## config.mk

```make
export PLATFORM = ihp-sg13g2
export DESIGN_NAME = mem_wb_stage_flat
export DESIGN_NICKNAME = d
export VERILOG_FILES = /design/src/rtl/mem_wb_stage_if.sv /design/src/rtl/mem_wb_stage.sv /design/src/flat_wrapper.sv
export SDC_FILE = /design/constraint.sdc
export NUM_CORES = 1
export LEC_CHECK = 0
export ABC_AREA = 1
export BUFFER_PORTS_ARGS = -buffer_cell sg13g2_buf_4
export CAP_MARGIN = 25
export CORE_MARGIN = 25
export CORE_UTILIZATION = 55
export CTS_CLUSTER_DIAMETER = 200
export DETAILED_ROUTE_END_ITERATION = 6
export PLACE_DENSITY = 0.85
export SYNTH_ARGS = -nofsm -noshare
export SYNTH_HDL_FRONTEND = slang
export SYNTH_SLANG_ARGS = --single-unit
```

## constraint.sdc

```tcl
create_clock -name clk -period 1.2 [get_ports clk]
set_input_delay 0.24 -clock clk [delete_from_list [all_inputs] [get_ports clk]]
set_output_delay 0.24 -clock clk [all_outputs]
set_load 0.01 [all_outputs]
```

## src/rtl/mem_wb_stage_if.sv

```systemverilog
// Data-memory request/acknowledge bus between the MEM/WB stage (master) and the memory (slave).
interface mem_wb_stage_if #(
    parameter int ADDR_W = 16,
    parameter int DATA_W = 48
);
    logic              memReq;
    logic              memWe;
    logic [ADDR_W-1:0] memAddr;
    logic [DATA_W-1:0] memWData;
    logic              memAck;
    logic [DATA_W-1:0] memRData;

    modport master (output memReq, memWe, memAddr, memWData, input memAck, memRData);
    modport slave  (input memReq, memWe, memAddr, memWData, output memAck, memRData);
endinterface

```

## src/rtl/mem_wb_stage.sv

```systemverilog
// MEM/WB pipeline stage: M register, req/ack data-memory access with stall, W register with bubbles.
// Optional macro MEM_TIMEOUT_EN adds a WAIT-state watchdog that aborts a stuck access and sets memErr.
module mem_wb_stage #(
    parameter int ADDR_W  = 16,
    parameter int DATA_W  = 48,
    parameter int TIMEOUT = 255
) (
    input  logic              clk,
    input  logic              rst,
    input  logic              regWriteE,
    input  logic              PCSrcE,
    input  logic              memToRegE,
    input  logic              memWriteE,
    input  logic [3:0]        WA3E,
    input  logic [DATA_W-1:0] postAluResult,
    input  logic [DATA_W-1:0] srcB,
    mem_wb_stage_if.master    mem,
    output logic [DATA_W-1:0] resultW,
    output logic [3:0]        WA3W,
    output logic              regWriteW,
    output logic              PCSrcW,
    output logic              stallM,
    output logic              memErr
);
    typedef enum logic {S_IDLE, S_WAIT} state_t;

    typedef struct packed {
        logic              reg_write;
        logic              pcsrc;
        logic              mem_to_reg;
        logic              mem_write;
        logic [3:0]        wa3;
        logic [DATA_W-1:0] alu;
        logic [DATA_W-1:0] srcb;
    } m_t;

    typedef struct packed {
        logic              reg_write;
        logic              pcsrc;
        logic [3:0]        wa3;
        logic [DATA_W-1:0] result;
    } w_t;

    state_t state_q, state_d;
    m_t     m_q, m_d;
    w_t     w_q, w_d;
    logic   mem_req;
    logic   timeout_hit;

    // NOTE: asynchronous reset and non-blocking updates so every register samples pre-edge values.
    always_ff @(posedge clk or negedge rst) begin
        if (!rst) state_q <= S_IDLE;
        else      state_q <= state_d;
    end

    always_comb begin
        // NOTE: default first so no path through the case leaves state_d unassigned (no latch).
        state_d = state_q;
        unique case (state_q)
            S_IDLE:  if (mem_req && !mem.memAck) state_d = S_WAIT;
            S_WAIT:  if ((mem_req && mem.memAck) || timeout_hit) state_d = S_IDLE;
            default: state_d = S_IDLE;
        endcase
    end

    // A store with memToReg also set is still a store; the request drops once the watchdog fires.
    always_comb begin
        mem_req = (m_q.mem_write | m_q.mem_to_reg) & ~timeout_hit;
        stallM  = mem_req & ~mem.memAck;
    end

    assign mem.memReq   = mem_req;
    assign mem.memWe    = mem_req & m_q.mem_write;
    assign mem.memAddr  = m_q.alu[ADDR_W-1:0];
    assign mem.memWData = m_q.srcb;

`ifdef MEM_TIMEOUT_EN
    localparam int CNT_W = ($clog2(TIMEOUT + 1) > 8) ? $clog2(TIMEOUT + 1) : 8;

    logic [CNT_W-1:0] cnt_q, cnt_d;
    logic             err_q;

    assign timeout_hit = (state_q == S_WAIT) && (cnt_q == CNT_W'(TIMEOUT));
    assign cnt_d       = (state_q == S_WAIT) ? cnt_q + CNT_W'(1) : '0;

    always_ff @(posedge clk or negedge rst) begin
        if (!rst) begin
            cnt_q <= '0;
            err_q <= 1'b0;
        end else begin
            cnt_q <= cnt_d;
            err_q <= err_q | timeout_hit;
        end
    end

    assign memErr = err_q;
`else
    assign timeout_hit = 1'b0;
    assign memErr      = 1'b0;
`endif

    always_comb begin
        m_d = m_q;
        if (!stallM) begin
            m_d.reg_write  = regWriteE;
            m_d.pcsrc      = PCSrcE;
            m_d.mem_to_reg = memToRegE;
            m_d.mem_write  = memWriteE;
            m_d.wa3        = WA3E;
            m_d.alu        = postAluResult;
            m_d.srcb       = srcB;
        end
    end

    // Stalled cycles leave a bubble in W: data held, write and branch enables dropped.
    always_comb begin
        w_d           = w_q;
        w_d.reg_write = 1'b0;
        w_d.pcsrc     = 1'b0;
        if (!stallM) begin
            w_d.reg_write = m_q.reg_write & ~timeout_hit;
            w_d.pcsrc     = m_q.pcsrc;
            w_d.wa3       = m_q.wa3;
            w_d.result    = (m_q.mem_to_reg && !m_q.mem_write && mem_req && mem.memAck)
                          ? mem.memRData : m_q.alu;
        end
    end

    always_ff @(posedge clk or negedge rst) begin
        if (!rst) begin
            m_q <= '0;
            w_q <= '0;
        end else begin
            m_q <= m_d;
            w_q <= w_d;
        end
    end

    assign resultW   = w_q.result;
    assign WA3W      = w_q.wa3;
    assign regWriteW = w_q.reg_write;
    assign PCSrcW    = w_q.pcsrc;
endmodule

```

## src/flat_wrapper.sv

```systemverilog
// flat-port wrapper written by rule: the top's interface ports become plain ports
module mem_wb_stage_flat 
#(
    parameter int ADDR_W  = 16,
    parameter int DATA_W  = 48,
    parameter int TIMEOUT = 255
)
  (clk, rst, regWriteE, PCSrcE, memToRegE, memWriteE, WA3E, postAluResult, srcB, resultW, WA3W, regWriteW, PCSrcW, stallM, memErr, mem_memReq, mem_memWe, mem_memAddr, mem_memWData, mem_memAck, mem_memRData);
  mem_wb_stage_if #(.ADDR_W(ADDR_W), .DATA_W(DATA_W)) mem_i ();
  input  logic clk;
  input  logic rst;
  input  logic regWriteE;
  input  logic PCSrcE;
  input  logic memToRegE;
  input  logic memWriteE;
  input  logic [3:0] WA3E;
  input  logic [DATA_W-1:0] postAluResult;
  input  logic [DATA_W-1:0] srcB;
  output logic [DATA_W-1:0] resultW;
  output logic [3:0] WA3W;
  output logic regWriteW;
  output logic PCSrcW;
  output logic stallM;
  output logic memErr;
  output wire logic [$bits(mem_i.memReq)-1:0] mem_memReq;
  output wire logic [$bits(mem_i.memWe)-1:0] mem_memWe;
  output wire logic [$bits(mem_i.memAddr)-1:0] mem_memAddr;
  output wire logic [$bits(mem_i.memWData)-1:0] mem_memWData;
  input wire logic [$bits(mem_i.memAck)-1:0] mem_memAck;
  input wire logic [$bits(mem_i.memRData)-1:0] mem_memRData;
  assign mem_memReq = mem_i.memReq;
  assign mem_memWe = mem_i.memWe;
  assign mem_memAddr = mem_i.memAddr;
  assign mem_memWData = mem_i.memWData;
  assign mem_i.memAck = mem_memAck;
  assign mem_i.memRData = mem_memRData;
  mem_wb_stage #(.ADDR_W(ADDR_W), .DATA_W(DATA_W), .TIMEOUT(TIMEOUT)) u_core (.clk(clk), .rst(rst), .regWriteE(regWriteE), .PCSrcE(PCSrcE), .memToRegE(memToRegE), .memWriteE(memWriteE), .WA3E(WA3E), .postAluResult(postAluResult), .srcB(srcB), .mem(mem_i), .resultW(resultW), .WA3W(WA3W), .regWriteW(regWriteW), .PCSrcW(PCSrcW), .stallM(stallM), .memErr(memErr));
endmodule
```

## ihp-sg13g2_excerpts/config.mk

```make
# Excerpt of ihp-sg13g2/config.mk
# The design's config.mk overrides what is set with ?=.
export DONT_USE_CELLS += \
sg13g2_lgcp_1 \
sg13g2_sighold \
sg13g2_slgcp_1 \
sg13g2_dfrbp_2
export IO_PLACER_V ?= Metal2
export IO_PLACER_H ?= Metal3
export CORE_MARGIN ?= 17.5
export PLACE_DENSITY ?= 0.65
export MIN_ROUTING_LAYER    ?= Metal2
export MAX_ROUTING_LAYER    ?= Metal5
```

## ihp-sg13g2_excerpts/tech.lef

```lef
# Excerpt of ihp-sg13g2/lef/sg13g2_tech.lef
LAYER Metal2
  TYPE ROUTING ;
  DIRECTION VERTICAL ;
  PITCH 0.48 ;
  WIDTH 0.20 ;
END Metal2
LAYER Metal3
  TYPE ROUTING ;
  DIRECTION HORIZONTAL ;
  PITCH 0.42 ;
  WIDTH 0.20 ;
END Metal3
LAYER Metal4
  TYPE ROUTING ;
  DIRECTION VERTICAL ;
  PITCH 0.48 ;
  WIDTH 0.20 ;
END Metal4
LAYER Metal5
  TYPE ROUTING ;
  DIRECTION HORIZONTAL ;
  PITCH 0.42 ;
  WIDTH 0.20 ;
END Metal5
# Excerpt of ihp-sg13g2/lef/sg13g2_stdcell.lef
SITE CoreSite
  CLASS CORE ;
  SIZE 0.48 BY 3.78 ;
END CoreSite
```

## ihp-sg13g2_excerpts/setRC.tcl

```tcl
# Excerpt of ihp-sg13g2/setRC.tcl
# kohm/um and pF/um, for estimates until the routed wires are extracted.
set_layer_rc -layer Metal2 -resistance 2.53519E-03 -capacitance 1.69121E-04
set_layer_rc -layer Metal3 -resistance 1.54329E-03 -capacitance 1.82832E-04
set_layer_rc -layer Metal4 -resistance 6.31424E-04 -capacitance 1.66454E-04
set_layer_rc -layer Metal5 -resistance 6.84051E-04 -capacitance 8.57431E-05
set_wire_rc -signal -resistance 2.07259E-03 -capacitance 1.73072E-04
set_wire_rc -clock -resistance 2.48603E-03 -capacitance 1.44812E-04
```

## ihp-sg13g2_excerpts/cells.lib

```liberty
/* An excerpt, not the whole library; the values are those that the flow read. It holds, for a
   selection of cell families, the type with the most total area after synthesis of the first run.
   It also covers part of the worst setup path after synthesis of the first run. Some of that path's
   arcs have their delay table, in full. Of an arc's conditions, only those that set its delay on
   the path are kept. The other tables are samples, cut to their first index points. Everything else
   is left out. */
/* ihp-sg13g2/lib/sg13g2_stdcell_typ_1p20V_25C.lib */
library (sg13g2_stdcell_typ_1p20V_25C) {
  delay_model : table_lookup;
  capacitive_load_unit (1,pf);
  leakage_power_unit : "1pW";
  time_unit : "1ns";
  voltage_unit : "1V";
  input_threshold_pct_fall : 50;
  input_threshold_pct_rise : 50;
  nom_temperature : 25;
  nom_voltage : 1.2;
  output_threshold_pct_fall : 50;
  output_threshold_pct_rise : 50;
  slew_lower_threshold_pct_fall : 20;
  slew_lower_threshold_pct_rise : 20;
  slew_upper_threshold_pct_fall : 80;
  slew_upper_threshold_pct_rise : 80;
  operating_conditions (sg13g2_stdcell_typ_1p20V_25C) {
    process : 1;
    temperature : 25;
    voltage : 1.2;
  }
  lu_table_template (TIMING_DELAY_7x7ds1) {
    variable_1 : input_net_transition;
    variable_2 : total_output_net_capacitance;
  }
  power_lut_template (passive_POWER_7x1ds1) {
    variable_1 : input_transition_time;
  }
  cell (sg13g2_buf_8) {
    area : 23.5872;
    pin (X) {
      direction : "output";
      function : "A";
      timing () {
        related_pin : "A";
        timing_sense : positive_unate;
        timing_type : combinational;
        cell_rise (TIMING_DELAY_7x7ds1) {
          index_1 ("0.0186, 0.0966, 0.174, 0.3294, 0.6408, 1.263, 2.5074");
          index_2 ("0.001, 0.1872, 0.312, 0.5184, 0.864, 1.44, 2.4");
          values ( \
            "0.0558704, 0.128711, 0.172578, 0.244419, 0.365035, 0.565099, 0.898737", \
            "0.0936785, 0.167695, 0.211413, 0.283443, 0.403843, 0.604508, 0.938082", \
            "0.118276, 0.194256, 0.23788, 0.309986, 0.430223, 0.630608, 0.964049", \
            "0.153844, 0.234287, 0.277558, 0.348997, 0.468887, 0.668695, 1.00243", \
            "0.202884, 0.292883, 0.335451, 0.406911, 0.526009, 0.725633, 1.05896", \
            "0.269509, 0.377137, 0.419155, 0.489546, 0.608051, 0.806617, 1.13888", \
            "0.359444, 0.487487, 0.536873, 0.606497, 0.725066, 0.923544, 1.25452" \
          );
        }
      }
    }
    pin (A) {
      direction : "input";
      capacitance : 0.00856578;
      rise_capacitance : 0.00870885;
      fall_capacitance : 0.00842272;
    }
  }
  cell (sg13g2_dfrbpq_1) {
    area : 48.9888;
    cell_leakage_power : 510.516;
    pin (Q) {
      direction : "output";
      function : "IQ";
      timing () {
        related_pin : "CLK";
        timing_sense : non_unate;
        timing_type : rising_edge;
        cell_rise (TIMING_DELAY_7x7ds1) {
          index_1 ("0.0186, 0.0966, 0.174, 0.3294, 0.6408, 1.263, 2.5074");
          index_2 ("0.001, 0.0234, 0.039, 0.0648, 0.108, 0.18, 0.3");
          values ( \
            "0.156312, 0.221556, 0.264872, 0.336742, 0.456284, 0.655461, 0.98727", \
            "0.193883, 0.259702, 0.303134, 0.374646, 0.494267, 0.693571, 1.02603", \
            "0.219552, 0.28525, 0.328671, 0.400172, 0.519756, 0.718981, 1.05283", \
            "0.258003, 0.323679, 0.367198, 0.438686, 0.558207, 0.75734, 1.0894", \
            "0.313349, 0.378983, 0.422406, 0.494019, 0.613563, 0.812697, 1.14462", \
            "0.389671, 0.455303, 0.498808, 0.570266, 0.689911, 0.889149, 1.22102", \
            "0.492522, 0.55849, 0.601935, 0.673454, 0.793027, 0.992345, 1.32417" \
          );
        }
      }
    }
    pin (CLK) {
      direction : "input";
      capacitance : 0.00276968;
      rise_capacitance : 0.00296935;
      fall_capacitance : 0.00253673;
      internal_power () {
        rise_power (passive_POWER_7x1ds1) {
          index_1 ("0.0186, 0.0966");
          values ( \
            "0.0110468, 0.0106605" \
          );
        }
      }
    }
    pin (D) {
      direction : "input";
      capacitance : 0.00141962;
      rise_capacitance : 0.00140953;
      fall_capacitance : 0.00142972;
    }
    pin (RESET_B) {
      direction : "input";
      capacitance : 0.00508666;
      rise_capacitance : 0.00509659;
      fall_capacitance : 0.00507838;
    }
    ff (IQ,IQN) {
      clear : "RESET_B'";
      clocked_on : "CLK";
      next_state : "D";
    }
  }
  cell (sg13g2_inv_1) {
    area : 5.4432;
    cell_leakage_power : 63.0032;
    pin (Y) {
      direction : "output";
      function : "!(A)";
    }
    pin (A) {
      direction : "input";
      capacitance : 0.00286745;
      rise_capacitance : 0.0029192;
      fall_capacitance : 0.00281571;
    }
  }
  cell (sg13g2_mux2_1) {
    area : 18.144;
    cell_leakage_power : 246.339;
    pin (X) {
      direction : "output";
      function : "(!S*A0)+(S*A1)";
      timing () {
        related_pin : "S";
        timing_sense : negative_unate;
        timing_type : combinational;
        when : "(A0 * !A1)";
        cell_fall (TIMING_DELAY_7x7ds1) {
          index_1 ("0.0186, 0.0966, 0.174, 0.3294, 0.6408, 1.263, 2.5074");
          index_2 ("0.001, 0.0234, 0.039, 0.0648, 0.108, 0.18, 0.3");
          values ( \
            "0.138607, 0.204684, 0.240811, 0.299048, 0.395457, 0.555442, 0.821987", \
            "0.171992, 0.237997, 0.274246, 0.332492, 0.428918, 0.58914, 0.855724", \
            "0.193266, 0.259153, 0.295551, 0.353757, 0.450214, 0.610351, 0.876965", \
            "0.223782, 0.289763, 0.326061, 0.384371, 0.480781, 0.640974, 0.90745", \
            "0.268417, 0.334422, 0.370815, 0.429111, 0.525507, 0.685743, 0.952196", \
            "0.330238, 0.396961, 0.433315, 0.491585, 0.588106, 0.748273, 1.01484", \
            "0.412935, 0.481315, 0.517845, 0.576458, 0.672935, 0.833431, 1.0999" \
          );
        }
      }
    }
    pin (A0) {
      direction : "input";
      capacitance : 0.00278055;
      rise_capacitance : 0.00282301;
      fall_capacitance : 0.00273808;
    }
    pin (A1) {
      direction : "input";
      capacitance : 0.00288461;
      rise_capacitance : 0.0029269;
      fall_capacitance : 0.00284232;
    }
    pin (S) {
      direction : "input";
      capacitance : 0.00505031;
      rise_capacitance : 0.00509659;
      fall_capacitance : 0.00500403;
    }
  }
  cell (sg13g2_nand2_1) {
    area : 7.2576;
    cell_leakage_power : 81.2456;
    pin (Y) {
      direction : "output";
      function : "!(A*B)";
    }
    pin (A) {
      direction : "input";
      capacitance : 0.00288593;
      rise_capacitance : 0.00292764;
      fall_capacitance : 0.00284422;
    }
    pin (B) {
      direction : "input";
      capacitance : 0.00297812;
      rise_capacitance : 0.00309603;
      fall_capacitance : 0.0028602;
    }
  }
}
```

# Word level (Yosys, flattened, before mapping)
# Cells that the tools add are included.
[word_totals]
in_bits = 155
output_inout_bits = 122
reg_bits = 158
wordCells = 21
rom_bits = 0
ramBits = 0
memories = 0
latchBits = 0
[op_classes]
n_mul = 0
reduce_logical = 4
n_addsub = 0
bitwise_logic = 4
shift = 0
muxes = 2
div = 0
magnitude_cmp = 0
eq_ne = 0
[ops]
columns = ["operator", "n"]
rows = [
  ["$mux W54", 1],
  ["$mux W48", 1],
  ["$logic_and A1 B1 Y1", 3],
  ["$and A1 B1 Y1", 2],
  ["$logic_not A1 Y1", 1],
  ["$not A1 Y1", 1],
  ["$or A1 B1 Y1", 1],
]

# Longest topological paths before layout
# Gate-level depths: netlist of the first run.
[depth]
ltp_word = 6
mapped_depth = 8
ltp_nobuf = 5

# Worst setup path before layout of the first run
# No wires, ideal clock.
[synth_timing]
path_kind = "reg-to-reg"
start = "reg u_core.m_q[100] (netlist bit)"
end = "reg u_core.m_q[101] (netlist bit)"
t_arrival_ps = 747
path_slack_ps = 331
period_less_slack_ps = 869
required_ps = 1078
setup_ps = 122
n_path_buf = 2
stages_incl_launch_ff = 6
path_cell_list = "dfrbpq_1 -> nor2_2 -> nor2_2 -> buf_8 -> buf_8 -> mux2_1"
[synth_between]
elab_chain_cells = 2
[synth_lines]
columns = ["element", "line_no", "text"]
rows = [
  ["start, declared", "mem_wb_stage.sv:45", "m_t m_q, m_d;"],
  ["start signal, assigned", "mem_wb_stage.sv:134", "m_q <= m_d;"],
  ["$or A1 B1 Y1", "mem_wb_stage.sv:68", "mem_req = (m_q.mem_write | m_q.mem_to_reg) & ~timeout_hit;"],
  ["$and A1 B1 Y1", "mem_wb_stage.sv:69", "stallM = mem_req & ~mem.memAck;"],
]
# Every way passes these cells.
# A chain may end at the register's enable or synchronous reset.

# Worst setup path in the final report of the first run
[layout_timing]
start = "reg u_core.m_q[101] (netlist bit)"
end = "out stallM"
[layout_between]
elab_chain_cells = 2
[layout_lines]
columns = ["element", "line_no", "text"]
rows = [
  ["$or A1 B1 Y1", "mem_wb_stage.sv:68", ""],
  ["$and A1 B1 Y1", "mem_wb_stage.sv:69", ""],
  ["end, declared", "flat_wrapper.sv:23", "output logic stallM;"],
]
# Every way passes these cells.

# The excerpt's cells in the synthesized netlist of the first run
[synth_cells_by_type]
columns = ["cell_type", "n", "total_area_um2"]
rows = [
  ["dfrbpq_1", 158, 7740.2],
  ["nand2_1", 197, 1429.7],
  ["mux2_1", 49, 889.1],
  ["inv_1", 103, 560.6],
  ["buf_8", 16, 377.4],
  ["other types (11)", 260, 2177.3],
  ["all cells", 783, 13174.4],
]

# Cell delays on the worst setup path before layout of the first run
# No wires, ideal clock.
[synth_launch]
path_kind = "reg-to-reg"
launch_clock_arrival_ns = 0.0000
[synth_path_arcs]
columns = ["cell_type", "arc", "edge_in_out", "input_transition_ns", "output_load_pF", "cell_delay_ns", "out_arrival_ns"]
rows = [
  ["dfrbpq_1", "CLK->Q", "rise->rise", 0.0000, 0.0215, 0.2070, 0.2070],
  ["nor2_2", "A->Y", "rise->fall", 0.0960, 0.0083, 0.0626, 0.2697],
  ["nor2_2", "B->Y", "fall->rise", 0.0389, 0.0232, 0.1075, 0.3772],
  ["buf_8", "A->X", "rise->rise", 0.1139, 0.0677, 0.1258, 0.5030],
  ["buf_8", "A->X", "rise->rise", 0.0500, 0.0582, 0.0936, 0.5966],
  ["mux2_1", "S->X", "rise->fall", 0.0432, 0.0014, 0.1504, 0.7470],
]
[synth_capture]
t_arrival_ns = 0.7470
required_ns = 1.0781
path_slack_ns = 0.3311

==> results of run 1 <==
==> stage by stage <==
stage,area [sq um],total power (W),std cells,hold WS (ns)
after floorplan,13170,0.009374,783,0.2540
after global placement,17060,0.01070,1062,0.2637
after detailed placement,17070,0.01078,1063,0.2653
after CTS,18630,0.01658,1118,0.02317
after global routing,18680,0.01712,1122,0.01770
final,18680,0.01655,1122,0.04928
==> cells in the final DEF (no fill, tap or decap) <==
master and n:
buf_2 27, nor2b_2 1, buf_8 41, nor2_1 57, nand3_1 49, dfrbpq_1 156
buf_1 78, inv_1 105, tielo 1, nand2_1 197, mux2_1 49, buf_4 279
dfrbpq_2 2, inv_2 2, a21oi_1 55, nor2_2 2, o21ai_1 4, buf_16 17
==> cells by family after synthesis <==
group	share of synthesized area [%]
AND/OR/NAND/NOR	17.63
buffers and inverters	12.75
flip-flops	58.75
AO/OA/AOI/OAI	4.063
multiplexers	6.748
other	0.05509
==> power breakdown <==
part           switching, W  internal (W)
Clock               0.00179       0.00395
Sequential         0.000296       0.00801
Combinational       0.00113       0.00137
Total               0.00321        0.0133
==> layout make-up <==
| type | count | share of cell area (%) |
|---|---|---|
| Multi-Input combinational cell | 414 | 20.05 |
| Clock inverter | 2 | 0.05827 |
| Timing Repair Buffer | 393 | 27.27 |
| Sequential cell | 158 | 41.45 |
| Tie cell | 1 | 0.03885 |
| Clock buffer | 49 | 8.051 |
| Inverter | 105 | 3.079 |
==> path summary, 6_finish.rpt <==
| kind | to | slack, ns |
|---|---|---|
| max in group asynchronous | u_core.mem.memWData[23] | 0.63 |
| min in group asynchronous | u_core.resultW[37] | 0.19 |
| min reg2reg | u_core.PCSrcW | 0.27 |
| max | stallM | 0.06 |
| min | u_core.mem.memAddr[7] | 0.05 |
| max reg2reg | u_core.mem.memAddr[5] | 0.07 |
==> sequential cells by signal, summed over array words and instances (netlist names) <==
register             flops
u_core.mem.memWData     48
u_core.resultW          48
u_core.m_q              40
u_core.mem.memAddr      16
u_core.WA3W              4
u_core.PCSrcW            1
u_core.regWriteW         1
==> what timing repair did <==
item / CTS / global route
pin swaps: 1 / 2
resized for setup: 3 / 2
endpoints found under the setup margin: 1 / 8
setup buffers: 4 / 4
hold endpoints to repair: 0 / 0
==> cells in the mapped netlist (all sizes together) <==
cell	count	area share, %
a21oi	55	3.8
buf	105	8.4
dfrbpq	158	59
inv	105	4.4
mux2	49	6.7
nand2	197	11
nand3	49	3.4
nor2	59	3.3
nor2b	1	0.096
o21ai	4	0.28
tielo	1	0.055
==> routing by layer <==
layer,GRT usage (%),wire [um]
Metal2,28.84,19450
Metal3,16.25,14490
Metal4,0.03148,708
Metal5,0,0
==> worst max-delay path, cell delays in order, from the launching register on <==
cell and delay (ns):
dfrbpq_2 0.19, nor2_2 0.04, nor2_2 0.07, buf_8 0.10, buf_16 0.07, buf_8 0.06
==> metrics, run 1 <==
fmax 878.6 MHz; maximum vdd ir drop 0.01407 V; global-route wire length before repair 50790 um; DIE AREA 41930 sq um; H-tree depth 5; status finished with violations; Reg2Reg Depth 8; Clk pin slew, worst setup/hold paths 0.03 ns; Max Cap Viol 0; worst slack, placed 0.02910 ns; Min-Delay Startpoint postAluResult[7]; worst min path class in2reg; Fin Clk Skew 0.01018 ns; initial antenna violation count 0; data arrival time of the critical path 0.90 ns; Avg Vias per Cell 5.474; worst setup margin 0.06182 ns; Num CTS Buffers 49; RSZ-0062 raised after global routing no; Core Util, Final 80.19%; Clock Path Buffers 3; clock sinks 158; Syn Inst Count 783; Port Buffers 275; footprint of the multi-input gates 3747 sq um; Sequential Area 7744 sq um; Pwr per Cell Area 885.9 nW/um^2; DRC 0; Post-CTS Hold Buffers 0; Worst Hold Depth 3; worst r2r src u_core.m_q[101]; Worst-Margin Slew 0.2471 ns; CP Max Fanout 4; failing checks max-fanout violations; DRT antenna net count 0; I/O Pins 277; largest net degree at the start of global routing 17; Pins Over Slew Limit 0; Overflow after GRT 0; final wirelength 34650 um; ANT cells 0; Area Growth Syn to Fin 41.81%; core footprint 23300 sq um; Syn Nets 938; worst skew pair latency 0.38 ns; setup TNS 0 ns; Initial Util 56.55%; Post-layout nets 1277; syn avg cell area 16.83 sq um; Die W 204.8 um; Unique masters post-synth 16; Slew headroom 90.15%; gpl congestion 0.6018; Final Hold Fails 0; CP Capture Type output port; Final Cycle Share 94.85%; per-cell routed wire length 30.89 um; flops & latches, synth 158; final setup fails 0; TritonCTS clock tree built; drt pass-1 iters 5; fillcell total 844; vias in the first global route 6379; Yosys warning total 1; startpoint types flop; layout cell share with drive strength beyond 1 33.07%; Core Rows 40; DP HPWL 26070 um; Seq/Total Area, Yosys 58.75%; Die H 204.8 um; post-synthesis cell area 13170 sq um; leak pwr 484.7 nW; initial DRC count 396; Critical Path Start u_core.m_q[101]; CTS Root Cell buf_8; vias 6142; Required @ worst endpoint 0.96 ns; # Taps 0; Period minus WS final 1.138 ns; GRT Total Usage 10.93%; Worst Setup Path Type reg2out; max-fanout violation count 1
No activity file was read; power rests on OpenSTA's default activity.
==> run 2, diff against run 1 <==
Settings changed: CORE_UTILIZATION 55 to 45, PLACE_DENSITY 0.85 to 0.71.
Clock period 1.2 ns to 1.05 ns, I/O delays scaled along.
==> run 2 against run 1 <==
  * The flow finishes with violations (max-fanout violations, negative setup slack)
  * Sequential cell count did not move
  * Sequential power is 14% higher
  * Clock skew fell by 0.0055 ns
  * Critical endpoint unchanged
  * Core utilization decreased by 12 points
  * Clock-buffer cell count unchanged
  * Die area rose by 17%
  * Global-route usage down 2.4 points
  * Cell area increased by 3.1%
  * Largest power group unchanged
==> metrics, run 2 (same netlist as run 1, synthesis figures left out) <==
failing checks max-fanout violations, negative setup slack; final wirelength 31410 um (-9.4%); Metal3 routed WL 14590 um (+0.63%); CP Capture Type output port; CTS Root Cell buf_8; worst min path class in2reg; Slowest-stage cell, CP dfrbpq_2; vias in the first global route 6268 (-1.7%); DRT antenna net count 0 (unchanged); worst path cell trace nor2_2 -> nor2_2 -> buf_8 -> buf_16 -> buf_8; Post-layout nets 1281 (+0.31%); footprint of the multi-input gates 3750 sq um (about the same); worst skew pair latency 0.37 ns (about the same); core footprint 28340 sq um (+22%); data arrival time of the critical path 0.90 ns (about the same); gpl congestion 0.5968 (-0.83%); DIE AREA 48890 sq um (+17%); fillcell total 1294 (+53%); leak pwr 766.3 nW (+58%); setup TNS -0.4153 ns (-0.4153 ns); vias 5769 (-6.1%); H-tree depth 5 (unchanged); Die H 221.1 um (+8.0%); Worst-Margin Slew 0.2193 ns (-0.02772 ns); Port Buffers 275 (unchanged); largest net degree at the start of global routing 17 (unchanged); fmax 902.0 MHz; layout cell share with drive strength beyond 1 35.97% (+2.9 points); DRC 0 (unchanged); Initial Util 46.49% (-10 points); Num CTS Buffers 49 (unchanged); TritonCTS clock tree built; Overflow after GRT 0 (unchanged); final setup fails 20 (+20); Required @ worst endpoint 0.84 ns (-0.12 ns); clock sinks 158 (unchanged); Fin Clk Skew 0.004712 ns (-0.005466 ns); Period minus WS final 1.109 ns; global-route wire length before repair 46040 um (-9.4%); Die W 221.1 um (+8.0%); final instance area 19260 sq um (+3.1%); most frequent cells in the layout buf_4, nand2_1, dfrbpq_1; Core Rows 44 (+10%); Worst Setup Path Type reg2out; maximum vdd ir drop 0.01255 V (-11%); drt pass-1 iters 4 (-1); Slew headroom 91.25% (+1.1 points); status finished with violations; GRT Total Usage 8.506% (-2.4 points); delay of the slowest critical-path stage 0.18 ns (about the same); Tot Pwr 0.01890 W (+14%); max-fanout violation count 1 (unchanged); Pins Over Slew Limit 0 (unchanged); Crit path max-delay family buffers and inverters; Area Growth Syn to Fin 46.19%; WL Metal2 16470 um (-15%); Avg Vias per Cell 5.123 (-6.4%); initial DRC count 204 (-48%); placed insts 1057 (-0.56%); most common cell after layout, fill and taps aside buf_4; Pwr per Cell Area 981.2 nW/um^2 (+11%); Finished Layout Cells 1126 (+0.36%); initial antenna violation count 0 (unchanged); CP Max Fanout 2 (-2); # Taps 0 (unchanged); Final Cycle Share 105.6%; Metal4 WL 358 um (-49%); CP bufs+invs 3 (unchanged); per-cell routed wire length 27.90 um (-9.7%); Final Hold Fails 0 (unchanged); Max Cap Viol 0 (unchanged); dpl cell area 17400 sq um (+1.9%); worst setup margin -0.05869 ns (-0.1205 ns); Clk pin slew, worst setup/hold paths 0.03 ns (about the same); DP HPWL 25900 um (-0.67%); RSZ-0062 raised after global routing yes; Sequential Area 7744 sq um (unchanged); startpoint types flop; Clock Path Buffers 3 (unchanged); worst slack, placed 0.01555 ns (-0.01356 ns); I/O Pins 277 (unchanged); ANT cells 0 (unchanged)
-- run 2: cell types whose count changed in the layout (fill, tap and decap cells not counted), sizes merged --
cell,delta
buf,-6
dlygate4sd3,+10
-- run 2: routing by layer --
metal / GRT usage [%] / vias to the layer above / part of all wire [%]
Metal2: 20.33 / 2555 / 52
Metal4: 0 / 0 / 1.1
Metal5: 0 / - / 0
Metal3: 14.30 / 49 / 46
Metal1: - / 3165 / -
-- run 2: layout make-up --
type | count | share of cell area [%]
flip-flops and latches | 158 | 40.21
multi-input cells | 414 | 19.47
clock inverters | 2 | 0.05652
clock buffers | 49 | 7.810
repair buffers | 397 | 29.41
inverters | 105 | 3.005
tie cells | 1 | 0.03768
-- run 2: timing repair --
action	4_1_cts	5_1_grt
setup buffers	5	5
pin swaps	1	2
hold endpoints to repair	8	2
setup endpoints to repair	1	113
gates resized for setup	13	17
hold buffers	8	2
-- run 2: tightest hold or removal path, delay by kind of cell --
kind | cells | cell delay (ns)
AND/OR/NAND/NOR | 1 | 0.05
buffers and inverters | 1 | 0.06
AO/OA/AOI/OAI | 1 | 0.03
-- run 2: power by group --
part / internal, W / switching (W)
clock network: 0.00452 / 0.00197
registers: 0.00916 / 0.000303
logic: 0.00171 / 0.00125
total: 0.0154 / 0.00351
-- run 2: worst paths after layout --
path	from	to	slack, ns	depth (start not counted)
max	u_core.m_q[100]	stallM	-0.06	5
min	postAluResult[12]	u_core.mem.memAddr[12]	0.02	3
max reg2reg	u_core.m_q[100]	u_core.mem.memWData[35]	-0.04	7
min reg2reg	u_core.m_q[102]	u_core.PCSrcW	0.28	2
max in group asynchronous	rst	u_core.mem.memWData[45]	0.58	3
min in group asynchronous	rst	u_core.m_q[66]	0.08	1
-- run 2: per-stage QoR --
step / util (%) / hold slack [ns]
6_report: 67.96 / 0.01983
5_1_grt: 67.96 / 0.0005059
4_1_cts: 67.50 / 0.003403
3_5_place_dp: 61.39 / 0.2758
3_3_place_gp: 61.39 / 0.2643
2_1_floorplan: - / 0.2540
==> run 3, diff against run 2 <==
Settings changed: CORE_UTILIZATION 45 to 51, GPL_TIMING_DRIVEN from default to 0, HOLD_SLACK_MARGIN from default to 0.02, PLACE_DENSITY 0.71 to 0.79.
==> run 3 against run 2 <==
  * The run still ends with max-fanout violations, negative setup slack unresolved
  * Sequential power barely moved
  * Critical path depth rose by 1
  * Final cell count rose by 15%
  * Via count rose by 29%
  * Sequential cell count did not move
  * Clock power rose by 2%
  * Critical endpoint unchanged
  * Largest cell class is now non-clock buffers
  * Largest power group unchanged
==> metrics, run 3 (same netlist as run 1, synthesis figures left out) <==
status finished with violations; failing checks max-fanout violations, negative setup slack; ANT cells 0 (unchanged); most common cell after layout, fill and taps aside buf_4; worst r2r src u_core.m_q[101]; CP Capture Type output port; Fin Clk Skew 0.006359 ns (+0.001647 ns); Final Hold Fails 0 (unchanged); CTS Root Cell buf_8; Endpoint, Worst Hold u_core.m_q[86]; vias in the first global route 7248 (+16%); Pwr per Cell Area 896.5 nW/um^2 (-8.6%); most frequent cells in the layout buf_4, nand2_1, dfrbpq_1; TritonCTS clock tree built; gpl congestion 0.6062 (+1.6%); setup TNS -5.142 ns (-4.727 ns); Clock Path Buffers 3 (unchanged); fmax 822.2 MHz (-8.8%); layout cell share with drive strength beyond 1 38.88% (+2.9 points); Required @ worst endpoint 0.84 ns (about the same); Period minus WS final 1.216 ns (+0.1076 ns); startpoint types flop; Initial Util 51.92% (+5.4 points); worst setup margin -0.1663 ns (-0.1076 ns); Clk pin slew, worst setup/hold paths 0.02 ns (about the same); R2R Setup Slk -0.14 ns (-0.10 ns); worst skew pair latency 0.37 ns (about the same); Min-Delay Startpoint postAluResult[38]; initial DRC count 561 (+180%); R2R Path End u_core.resultW[0]; vias 7415 (+29%); Slew headroom 89.53% (-1.7 points); Tot Pwr 0.02035 W (+7.7%); clock sinks 158 (unchanged); DIE AREA 44410 sq um (-9.2%); Max Cap Viol 0 (unchanged); max-fanout violation count 1 (unchanged); Pins Over Slew Limit 0 (unchanged); Die W 210.7 um (-4.7%); final wirelength 45120 um (+44%); data arrival time of the critical path 1.01 ns (+0.11 ns); per-cell routed wire length 34.95 um (+25%); Worst Setup Path Type reg2out; Reg2Reg Depth 10 (+3); worst min path class in2reg; DP HPWL 27570 um (+6.4%); Worst Hold Depth 3 (unchanged); core footprint 25380 sq um (-10%); Avg Vias per Cell 5.744 (+12%); drt pass-1 iters 5 (+1); final setup fails 98 (+390%); initial antenna violation count 0 (unchanged); largest net degree at the start of global routing 17 (unchanged); leak pwr 483.9 nW (-37%); RSZ-0062 raised after global routing yes; Core Rows 42 (-4.5%); Num CTS Buffers 49 (unchanged); # Taps 0 (unchanged); H-tree depth 5 (unchanged); Post-layout nets 1446 (+13%); Worst-Margin Slew 0.2626 ns (+0.04330 ns); GRT Total Usage 12.05% (+3.5 points); maximum vdd ir drop 0.01198 V (-4.5%); DRT antenna net count 0 (unchanged); Area Growth Syn to Fin 72.32%; Die H 210.7 um (-4.7%); DRC 0 (unchanged); I/O Pins 277 (unchanged); CP Max Fanout 3 (+1); Final Cycle Share 115.8% (+10 points); Port Buffers 275 (unchanged); Overflow after GRT 0 (unchanged); global-route wire length before repair 59190 um (+29%)
[run 3: cell count changes in the layout (fill, tap and decap cells not counted), sizes merged]
cell	before	now
buf	436	529
dlygate4sd3	10	82
[run 3: layout make-up]
| class | instances | area (sq um) |
|---|---|---|
| Sequential cell | 158 | 7744 |
| Clock buffer | 49 | 1504 |
| Multi-Input combinational cell | 414 | 4086 |
| Tie cell | 1 | 7.258 |
| Inverter | 105 | 577.0 |
| Timing Repair Buffer | 467 | 7679 |
| Fill cell | 649 | 2674 |
| Buffer | 95 | 1094 |
| Clock inverter | 2 | 10.89 |
[run 3: critical path, stage by stage, from the launching register on]
cell and delay (ns):
dfrbpq_2 0.21, nor2_2 0.06, nor2_2 0.09, buf_8 0.10
buf_16 0.07, buf_16 0.06, buf_16 0.06
[run 3: how the worst max path moves through the flow]
| stage | start | to | slack, ns | cells after the start |
|---|---|---|---|---|
| floorplan | u_core.m_q[100] | u_core.m_q[101] | 0.18 | 5 |
| detailed placement | u_core.m_q[101] | u_core.m_q[79] | -0.84 | 9 |
| global placement | rst | u_core.mem.memWData[26] | -0.50 | 1 |
| global route | u_core.m_q[101] | mem_memReq | -0.24 | 6 |
| CTS | u_core.m_q[101] | stallM | -0.25 | 7 |
| finish | u_core.m_q[100] | stallM | -0.17 | 6 |
[run 3: what timing repair did]
item / CTS / global route
hold buffers: 71 / 11
setup buffers: 32 / 26
endpoints found under the hold margin: 71 / 11
resized for setup: 200 / 84
pin swaps: 12 / 20
endpoints found under the setup margin: 155 / 155
[run 3: through the flow]
step / util (%) / worst slack [ns] / instances / hold slack (ns) / instance area, sq um
after detailed placement: 69.56 / -0.8427 / 1125 / 0.2712 / 17650
after global routing: 89.46 / -0.2402 / 1291 / 0.01719 / 22700
after CTS: 86.82 / -0.2480 / 1274 / 0.02007 / 22030
after floorplan: - / 0.1811 / 783 / 0.2540 / 13170
final: 89.46 / -0.1663 / 1291 / 0.03431 / 22700
after global placement: 67.65 / -0.4975 / 1058 / 0.2577 / 17170
[run 3: per-layer routing]
layer | GRT usage (%) | wire, um | part of all wire, % | vias up
Metal1 | - | - | - | 3510
Metal4 | 0.3241 | 2113 | 4.7 | 7
Metal5 | 0 | 29 | 0.064 | -
Metal2 | 31.97 | 25180 | 56 | 3578
Metal3 | 17.55 | 17790 | 39 | 320
[run 3: report_power, final]
group          switching [W]  total (W)  internal [W]
Sequential          0.000332    0.00949       0.00915
Clock                0.00211    0.00663       0.00452
Combinational        0.00178    0.00423       0.00245
